===== src/rtl/led_breathe_pwm.sv =====
// led_breathe_pwm: tick-driven breathing LED (ramp up, hold, ramp down, hold) rendered as PWM.
// Brightness advances one level per STEP_DIV ticks; en=0 freezes everything and blanks the LED.
module led_breathe_pwm #(
  parameter int PWM_BITS = 8,
  parameter int STEP_DIV = 16,
  parameter int HOLD_TOP = 4,
  parameter int HOLD_BOT = 4
) (
  input  logic                clk,
  input  logic                rst_n,
  input  logic                en,
  input  logic                tick,
  output logic                led,
  output logic [PWM_BITS-1:0] level,
  output logic [1:0]          state
);
  localparam int DW = $clog2(STEP_DIV + 1);
  localparam int HMAX = HOLD_TOP > HOLD_BOT ? HOLD_TOP : HOLD_BOT;
  localparam int HW = $clog2(HMAX + 1);
  localparam logic [PWM_BITS-1:0] MAXL = '1;
  typedef enum logic [1:0] {HOLD_LO = 2'd0, RISE = 2'd1, HOLD_HI = 2'd2, FALL = 2'd3} state_t;
  if (STEP_DIV < 1 || HOLD_TOP < 1 || HOLD_BOT < 1) begin : g_bad_params
    $error("led_breathe_pwm: STEP_DIV, HOLD_TOP and HOLD_BOT must all be >= 1");
  end
  state_t              state_q;
  logic [PWM_BITS-1:0] level_q, pwm_q, pwm_d;
  logic [DW-1:0]       div_q, div_d;
  logic [HW-1:0]       hold_q;
  logic                led_q, led_d, div_wrap, step;
  always_comb begin
    div_wrap = div_q == DW'(STEP_DIV - 1);
    step     = en && tick && div_wrap;
    div_d    = tick ? (div_wrap ? '0 : div_q + 1'b1) : div_q;
    pwm_d    = pwm_q + 1'b1;
    led_d    = en && (pwm_q < level_q);
  end
  // Hold counters share one register; it is always zero on entry to either hold state.
  always_ff @(posedge clk) begin
    if (!rst_n) begin
      state_q <= HOLD_LO;
      level_q <= '0;
      pwm_q   <= '0;
      div_q   <= '0;
      hold_q  <= '0;
      led_q   <= 1'b0;
    end else begin
      led_q <= led_d;
      if (en) begin
        pwm_q <= pwm_d;
        div_q <= div_d;
        if (step) begin
          case (state_q)
            HOLD_LO: if (hold_q == HW'(HOLD_BOT - 1)) begin
              hold_q  <= '0;
              state_q <= RISE;
            end else hold_q <= hold_q + 1'b1;
            RISE: if (level_q == MAXL - 1'b1) begin
              level_q <= MAXL;
              state_q <= HOLD_HI;
            end else level_q <= level_q + 1'b1;
            HOLD_HI: if (hold_q == HW'(HOLD_TOP - 1)) begin
              hold_q  <= '0;
              state_q <= FALL;
            end else hold_q <= hold_q + 1'b1;
            FALL: if (level_q == PWM_BITS'(1)) begin
              level_q <= '0;
              state_q <= HOLD_LO;
            end else level_q <= level_q - 1'b1;
            default: state_q <= HOLD_LO;
          endcase
        end
      end
    end
  end
  assign led   = led_q;
  assign level = level_q;
  assign state = state_q;
endmodule


===== config.mk =====
export PLATFORM = asap7
export DESIGN_NAME = led_breathe_pwm
export DESIGN_NICKNAME = d
export VERILOG_FILES = /design/src/rtl/led_breathe_pwm.sv
export SDC_FILE = /design/constraint.sdc
export NUM_CORES = 1
export LEC_CHECK = 0
export BUFFER_PORTS_ARGS = -buffer_cell BUFx2_ASAP7_75t_R
export CAP_MARGIN = 10
export CELL_PAD_IN_SITES_DETAIL_PLACEMENT = 1
export CELL_PAD_IN_SITES_GLOBAL_PLACEMENT = 1
export CORE_MARGIN = 1.2
export CORE_UTILIZATION = 50
export CORNER = BC
export CTS_CLUSTER_SIZE = 10
export DETAILED_ROUTE_END_ITERATION = 16
export PLACE_DENSITY_LB_ADDON = 0.1
export SYNTH_ARGS = -nofsm -noshare
export SYNTH_HDL_FRONTEND = slang
export SYNTH_SLANG_ARGS = --single-unit

===== constraint.sdc =====
# times in ps, capacitances in fF
create_clock -name clk -period 540 [get_ports clk]
set_input_delay 108 -clock clk [delete_from_list [all_inputs] [get_ports clk]]
set_output_delay 108 -clock clk [all_outputs]
set_load 1 [all_outputs]

==> results of run 1 <==
## metal layers
metal / part of all wire / global-route usage / vias to the layer above
M7: 0 / 0 / -
M6: 0 / 0 / 0
M5: 0.027 / 0.0193 / 0
M4: 0.055 / 0.0170 / 12
M3: 0.50 / 0.134 / 49
M2: 0.41 / 0.139 / 854
M1: - / - / 623
## cell usage after synthesis (all sizes together)
cell    instances  share of area
DFFHQN         27           0.35
INV            20          0.040
AND3           16          0.064
NAND2          12          0.047
OR3            12          0.047
AND2           11          0.043
OAI21           9          0.047
XNOR2           9          0.066
BUF             8          0.031
OR4             7          0.032
OA211           6          0.031
OR2             6          0.023
OA21            5          0.023
AND4            3          0.014
AO22            3          0.018
OR5             3          0.016
XOR2            3          0.022
AND5            2          0.010
AO21            2         0.0078
AOI21           2          0.010
NOR2            2         0.0078
AO221           1         0.0065
AO222           1         0.0078
AOI211          1         0.0078
MAJ             1         0.0059
OA221           1          0.010
OA31            1         0.0098
## state kept, by name, summed over array words and instances, names as in the netlist
name	count
pwm_q	8
state	2
hold_q	3
led	1
div_q	5
level	8
## path summary, 6_finish.rpt
check | start | to | cells past startpoint
worst max-delay path | level[4] | level[4] | 2
worst min-delay path | hold_q[0] | hold_q[0] | 2
worst max register to register | div_q[3] | hold_q[1] | 5
worst min register to register | hold_q[0] | hold_q[0] | 2
## critical path: cells and delay by family, from the launching register on
kind	cells	cell delay (ps)
DFF	1	58
buffers and inverters	2	50
## report_power, final
part	internal, W	switching, W	total, W
Clock	0.0000100	0.0000231	0.0000330
Combinational	0.00000327	0.00000310	0.00000638
Sequential	0.0000762	0.00000136	0.0000776
## cell type report
type                            instances  area (sq um)  share of cell area
Inverter                               20         0.889              0.0365
Sequential cell                        27          7.87               0.323
Clock buffer                            4         0.292              0.0120
Multi-Input combinational cell        119          12.9               0.529
Tap cell                               48          1.40              0.0575
Timing Repair Buffer                   14          1.02              0.0419
## through the flow
step	worst slack (ps)	hold WS, ps
3_5_place_dp	268	48.7
6_report	286	50.4
3_3_place_gp	271	47.6
2_1_floorplan	295	46.1
4_1_cts	285	50.0
5_1_grt	281	52.1
## kinds of logic after synthesis
group                      Yosys count  share of synthesized area
xor gates and xnor gates            12                     0.0875
adders and majority gates            1                    0.00587
AOI/OAI and AO/OA                   32                      0.180
buffers and inverters               28                     0.0705
and+or+nand+nor                     74                      0.304
DFF                                 27                      0.352
==> out/metrics.csv, run 1 <==
metric,value,unit
filler cell count,331,
post-layout power,0.000117,W
share of layout cells above drive strength 1,0.342,
global route overflow,0,
"antenna viol nets, final",0,
Max H-tree Level,1,
IO buf count,14,
"Core Util, Final",0.571,
standard-cell row count,24,
final number of setup-violating endpoints,0,
Vias,1538,
crit start category,flip-flop,
DRT M2 WL,165,um
IO Pins,15,
synth unique cells,32,
die width,9.08,um
P_leak,15.6,nW
WP data required,432,ps
crit end category,primary output,
clk buf depth,2,
Post-route DRC,0,
cell area after layout,24.4,sq um
Routed Wire Length,401,um
"Max FO, Critical Path",7,
CTS tree,done,
yosys warns,1,
Worst Path Arrival,146,ps
total negative slack,0,ps
post-CTS sizing,0,
# nets final,189,
Final min period,254,ps
GPL Wtd Cong,0.495,
"Cell Chain, Critical Path","INVx1, BUFx2",
M4 wire length,22,um
clock root buffer,BUFx2,
Hold WC Path Type,flip-flop to flip-flop,
Clock Skew,3.50,ps
die footprint,82.5,sq um
synthesized area,22.3,sq um
first-pass GRT wire length,666,um
measured slew at the worst slew-check pin,68.2,ps
RSZ-0062 raised after global routing,false,
post-cts hold buffer count,0,
max-cap violations,0,
register area share after synthesis,0.352,
Final Cycle Share,0.470,
"Cell Area, Placed",24.1,sq um
Slew headroom,0.787,
pin count of the biggest net entering global routing,28,
Synth-to-Final Area Change,9.07,%
Max stage delay on crit path,58,ps
placed cells,228,
number of global-route vias before repair,1536,
Die Y,9.08,um
"commonest non-fill, non-tap cell in the layout",DFFHQNx1,
VDD IR max,0.00112,V
CTS Buf Count,3,
"FF+latch count, synth",27,
Core Footprint,42.7,sq um
M3 routed WL,202,um
Mapped Avg Cell Area,0.128,sq um
routed length per placed instance,1.73,um
status,finished clean,
Finished Layout Cells,232,
DP Wirelength,307,um
worst reg2reg setup slack,347,ps
n_diodes,0,
Final Hold Viols,0,
max frequency,3.94,GHz
routed vias/inst,6.63,
Clock transition at path regs,33,ps
WS Path Type,flip-flop to primary output,
Starting Density,0.523,
initial DRC count,31,
Post-Synthesis Net Count,178,
most frequent cells in the layout,"DFFHQNx1 (27), INVx1 (19), BUFx2 (18), AND3x1 (14)",
slowest CP cell,DFFHQNx1,
Tot GR Track Use,0.0642,
insertion delay to the later sink of the worst-skew pair,38,ps
post-CTS setup buffer count,0,
cell count after synthesis,174,
Final Max Tran Viols,0,
clk sinks,27,
PD cells,4800,nW/um^2
DR pass1 iterations,2,
No activity file was read; power rests on OpenSTA's default activity.
==> run 2, diff against run 1 <==
--- a/config.mk
+++ b/config.mk
@@ -10,7 +10,7 @@
 export CELL_PAD_IN_SITES_DETAIL_PLACEMENT = 1
 export CELL_PAD_IN_SITES_GLOBAL_PLACEMENT = 1
 export CORE_MARGIN = 1.2
-export CORE_UTILIZATION = 50
+export CORE_UTILIZATION = 42
 export CORNER = BC
 export CTS_CLUSTER_SIZE = 10
 export DETAILED_ROUTE_END_ITERATION = 16
==> constraint.sdc (replaced) <==
# times in ps, capacitances in fF
create_clock -name clk -period 210 [get_ports clk]
set_input_delay 42 -clock clk [delete_from_list [all_inputs] [get_ports clk]]
set_output_delay 42 -clock clk [all_outputs]
set_load 1 [all_outputs]
==> run 2 against run 1 <==
  * Wire length up 2.7%
  * Critical endpoint unchanged
  * Sequential power increased to 2.6 times the previous value
  * Largest cell class unchanged
  * Via count grew 1.8%
  * Non-clock buffer count increased by 6
  * Combinational power grew to 2.7 times the previous value
  * Critical path depth did not move
  * Sequential share of layout area shrank 1.3 points
  * Clock-buffer cell count is the same
  * Clock power increased to 4.5 times the previous value
  * Worst hold slack worse by 29 ps
  * Register-to-register slack worse by 330 ps
  * Power grew to 3.1 times the previous value
==> out/metrics.csv, run 2 (synthesis results as in run 1) <==
metric,value,unit
DP Wirelength,324,um
Starting Density,0.440,
Vias,1566,
Hold WS,21.9,ps
Clock Skew,4.17,ps
CTS Buf Count,3,
"Core Util, Final",0.499,
Tot GR Track Use,0.0533,
depth of the worst register-to-register path,5,
WS Path Type,flip-flop to primary output,
# nets final,195,
IO Pins,15,
WHS Endpoint,pwm_q[6],
max-cap violations,0,
RSZ-0062 raised after global routing,false,
Final min period,192,ps
RR Startpoint,div_q[2],
Routed Wire Length,412,um
initial DRC count,4,
first-pass GRT wire length,685,um
post-CTS sizing,0,
worst hold path cell count,2,
PD cells,14400,nW/um^2
Die Y,9.69,um
insertion delay to the later sink of the worst-skew pair,39,ps
measured slew at the worst slew-check pin,53.2,ps
Clock transition at path regs,38,ps
max frequency,5.20,GHz
post-cts hold buffer count,0,
standard-cell row count,26,
"Max FO, Critical Path",7,
IO buf count,14,
status,finished clean,
final number of setup-violating endpoints,0,
Post-route DRC,0,
DR pass1 iterations,3,
global route overflow,0,
clk buf depth,2,
Final Cycle Share,0.915,
routed length per placed instance,1.70,um
Synth-to-Final Area Change,13.6,%
clk sinks,27,
pin count of the biggest net entering global routing,17,
GPL Wtd Cong,0.522,
Worst Hold Launch,rst_n,
crit start category,flip-flop,
VDD IR max,0.00391,V
Slew headroom,0.834,
Final Hold Viols,0,
CTS tree,done,
routed vias/inst,6.47,
die footprint,93.9,sq um
Finished Layout Cells,242,
clock root buffer,BUFx2,
Final Max Tran Viols,0,
total negative slack,0,ps
placed cells,238,
worst reg2reg setup slack,18,ps
share of layout cells above drive strength 1,0.363,
cell area after layout,25.4,sq um
"antenna viol nets, final",0,
post-CTS setup buffer count,0,
number of global-route vias before repair,1497,
P_leak,16.8,nW
crit end category,primary output,
Worst Path Arrival,150,ps
Max H-tree Level,1,
die width,9.69,um
Core Footprint,50.8,sq um
"Cell Area, Placed",24.7,sq um
FF-to-FF End,hold_q[1],
"commonest non-fill, non-tap cell in the layout",DFFHQNx1,
WP data required,168,ps
n_diodes,0,
most frequent cells in the layout,"DFFHQNx1 (27), INVx1 (19), BUFx2 (17), AND3x1 (14)",
Hold WC Path Type,input pin to flip-flop,
[run 2: cell count changes in the layout (fill, tap and decap cells not counted)]
cell,before,now
BUFx3,0,6
BUFx24,0,1
BUFx2,18,17
[run 2: worst max path at each step]
stage	startpoint	to	slack, ps	cells past startpoint
finish	level[4]	level[4]	18	2
CTS	level[4]	level[4]	18	2
floorplan	div_q[3]	hold_q[1]	22	5
detailed placement	en	pwm_q[7]	10	6
global route	div_q[2]	level[5]	13	5
global placement	en	pwm_q[7]	13	6
[run 2: where the power goes]
part	total [W]	switching [W]	internal (W)
clock	0.000149	0.0000653	0.0000835
sequential	0.000200	0.00000350	0.000196
combinational	0.0000174	0.00000805	0.00000933
[run 2: through the flow]
step	power (W)	setup WS, ps
2_1_floorplan	0.000220	21.7
3_3_place_gp	0.000224	12.7
3_5_place_dp	0.000225	10.3
4_1_cts	0.000367	17.8
5_1_grt	0.000373	12.8
6_report	0.000366	17.8
[run 2: worst max-delay path, stage by stage (launching register included)]
cell	delay, ps
DFFHQNx1	59
INVx1	30
BUFx2	20
[run 2: routing by layer]
metal	track usage	part of all wire	wire length, um	vias to the layer above
M5	0.0130	0.017	7	0
M1	-	-	-	635
M6	0	0	0	0
M7	0	0	0	-
M3	0.102	0.47	194	62
M2	0.129	0.44	181	857
M4	0.0142	0.066	27	12
[run 2: area by class of cell]
type | count | area, sq um
repair buffers | 20 | 1.55
multi-input cells | 119 | 12.9
flip-flops and latches | 27 | 7.87
clock buffers | 4 | 0.656
fillers | 356 | 25.4
inverters | 20 | 0.889
well taps | 52 | 1.52
==> run 3, diff against run 2 <==
==> config.mk (replaced) <==
export PLATFORM = asap7
export DESIGN_NAME = led_breathe_pwm
export DESIGN_NICKNAME = d
export VERILOG_FILES = /design/src/rtl/led_breathe_pwm.sv
export SDC_FILE = /design/constraint.sdc
export NUM_CORES = 1
export LEC_CHECK = 0
export BUFFER_PORTS_ARGS = -buffer_cell BUFx2_ASAP7_75t_R
export CAP_MARGIN = 10
export CORE_MARGIN = 1.2
export CORE_UTILIZATION = 53
export CORNER = BC
export CTS_CLUSTER_SIZE = 10
export DETAILED_ROUTE_END_ITERATION = 16
export PLACE_DENSITY = 0.77
export SYNTH_ARGS = -nofsm -noshare
export SYNTH_HDL_FRONTEND = slang
export SYNTH_SLANG_ARGS = --single-unit
==> run 3 against run 2 <==
  * Clock-buffer cell count stayed put
  * Worst setup slack improved by 0.86 ps
  * First-iteration DRC count grew to 7.3 times the previous value
  * Via count unchanged
  * Power fell by 9.9%
  * Critical path type is now flip-flop to flip-flop
  * Critical path depth grew 3
  * Clock skew grew 0.39 ps
  * Final cell count shrank 2.1%
  * Utilization is 13 points higher
  * Highest routed layer unchanged
  * Combinational power hardly changed
==> out/metrics.csv, run 3 (synthesis results as in run 1) <==
metric,value,unit
global route overflow,0,
max-cap violations,0,
Final Max Tran Viols,0,
RR Startpoint,div_q[2],
routed vias/inst,6.61,
pre-CTS setup slack,12.7,ps
Core Footprint,39.9,sq um
"Max FO, Critical Path",6,
CTS tree,done,
Final Hold Viols,0,
final number of setup-violating endpoints,0,
IO buf count,14,
post-cts hold buffer count,0,
PD cells,13100,nW/um^2
clock root buffer,BUFx2,
clk buf depth,2,
CP dominant cell by count,OR2x2,
worst hold path cell count,4,
number of global-route vias before repair,1532,
Starting Density,0.560,
die footprint,79.0,sq um
Tot GR Track Use,0.0614,
clk sinks,27,
DR pass1 iterations,2,
status,finished clean,
Vias,1566,
total negative slack,0,ps
FF-to-FF End,level[5],
crit path from,div_q[2],
slowest CP cell,DFFHQNx1,
Post-route DRC,0,
Routed Wire Length,369,um
Slew headroom,0.849,
filler cell count,210,
Max stage delay on crit path,50,ps
pin count of the biggest net entering global routing,27,
VDD IR max,0.00461,V
Final min period,191,ps
Hold WC Path Type,input pin to flip-flop,
insertion delay to the later sink of the worst-skew pair,39,ps
register share of total power,0.605,
Final WS setup,18.6,ps
most frequent cells in the layout,"DFFHQNx1 (27), INVx1 (19), BUFx2 (17), AND3x1 (14)",
Combinational Power Share,0.053,
crit end category,flip-flop,
"commonest non-fill, non-tap cell in the layout",DFFHQNx1,
n_diodes,0,
WP data required,240,ps
first-pass GRT wire length,638,um
P_leak,16.7,nW
"Cell Chain, Critical Path","OR2x2, OR5x1, OR2x2, OAI21x1, AND3x2",
Net Sw Frac,0.219,
Max H-tree Level,1,
CTS Buf Count,3,
DP Wirelength,289,um
GPL Wtd Cong,0.477,
placed cells,233,
worst reg2reg setup slack,19,ps
Clock transition at path regs,35,ps
max frequency,5.22,GHz
IO Pins,15,
Final Cycle Share,0.911,
RSZ-0062 raised after global routing,false,
# nets final,196,
Worst Path Arrival,221,ps
Die Y,8.89,um
CP Capture Point,level[5],
Hold WS,33.9,ps
Psw,0.0000721,W
Synth-to-Final Area Change,12.3,%
P_int,0.000258,W
routed length per placed instance,1.56,um
standard-cell row count,23,
die width,8.89,um
crit start category,flip-flop,
WS Path Type,flip-flop to flip-flop,
"antenna viol nets, final",0,
measured slew at the worst slew-check pin,48.4,ps
share of layout cells above drive strength 1,0.366,
post-CTS setup buffer count,0,
initial DRC count,29,
Clk pwr share,0.342,
Clock Skew,4.57,ps
depth of the worst register-to-register path,5,
post-CTS sizing,0,
Finished Layout Cells,237,
==> run 3: changes by cell type in the layout (fill, tap and decap cells not counted) <==
cell | previous run | this run
BUFx12 | 0 | 1
BUFx24 | 1 | 0
BUFx3 | 6 | 7
==> run 3: cell type report <==
type	count	area, sq um	share of cell area
clock buffer	4	0.452	0.0180
inverter	20	0.889	0.0355
multi-input combinational	119	12.9	0.514
sequential	27	7.87	0.314
tap	46	1.34	0.0535
timing repair buffer	21	1.63	0.0651
==> run 3: worst min-delay path by stage <==
stage | from | endpoint | slack (ps)
3_3_place_gp | hold_q[0] | hold_q[0] | 48
6_report | en | pwm_q[1] | 34
5_1_grt | en | pwm_q[1] | 35
3_5_place_dp | hold_q[0] | hold_q[0] | 49
4_1_cts | en | pwm_q[1] | 34
2_1_floorplan | rst_n | pwm_q[3] | 41
==> run 3: metrics by stage <==
| step | power [W] | instance area, sq um | utilization |
|---|---|---|---|
| 4_1_cts | 0.000331 | 25.1 | 0.628 |
| 2_1_floorplan | 0.000220 | 22.3 | - |
| 5_1_grt | 0.000336 | 25.1 | 0.628 |
| 6_report | 0.000330 | 25.1 | 0.628 |
| 3_3_place_gp | 0.000224 | 24.6 | 0.617 |
| 3_5_place_dp | 0.000224 | 24.6 | 0.617 |
==> run 3: worst max-delay path: cells and delay by family, from the launching register on <==
family           cells  cell delay [ps]
AO/OA/AOI/OAI        1               12
flip-flops           1               50
AND/OR/NAND/NOR      4              117
==> run 3: layer usage <==
layer  up-vias  track usage  routed length [um]
M2         834        0.135                 144
M3          84        0.126                 182
M1         637            -                   -
M7           -            0                   0
M4          11       0.0200                  34
M6           0            0                   0
M5           0       0.0164                   8
==> run 3: power by group through the flow <==
stage	clock [W]	sequential [W]	combinational, W
2_1_floorplan	0	0.000207	0.0000133
3_3_place_gp	0	0.000207	0.0000172
3_5_place_dp	0	0.000207	0.0000173
4_1_cts	0.000114	0.000200	0.0000174
5_1_grt	0.000117	0.000200	0.0000183
6_report	0.000113	0.000200	0.0000174
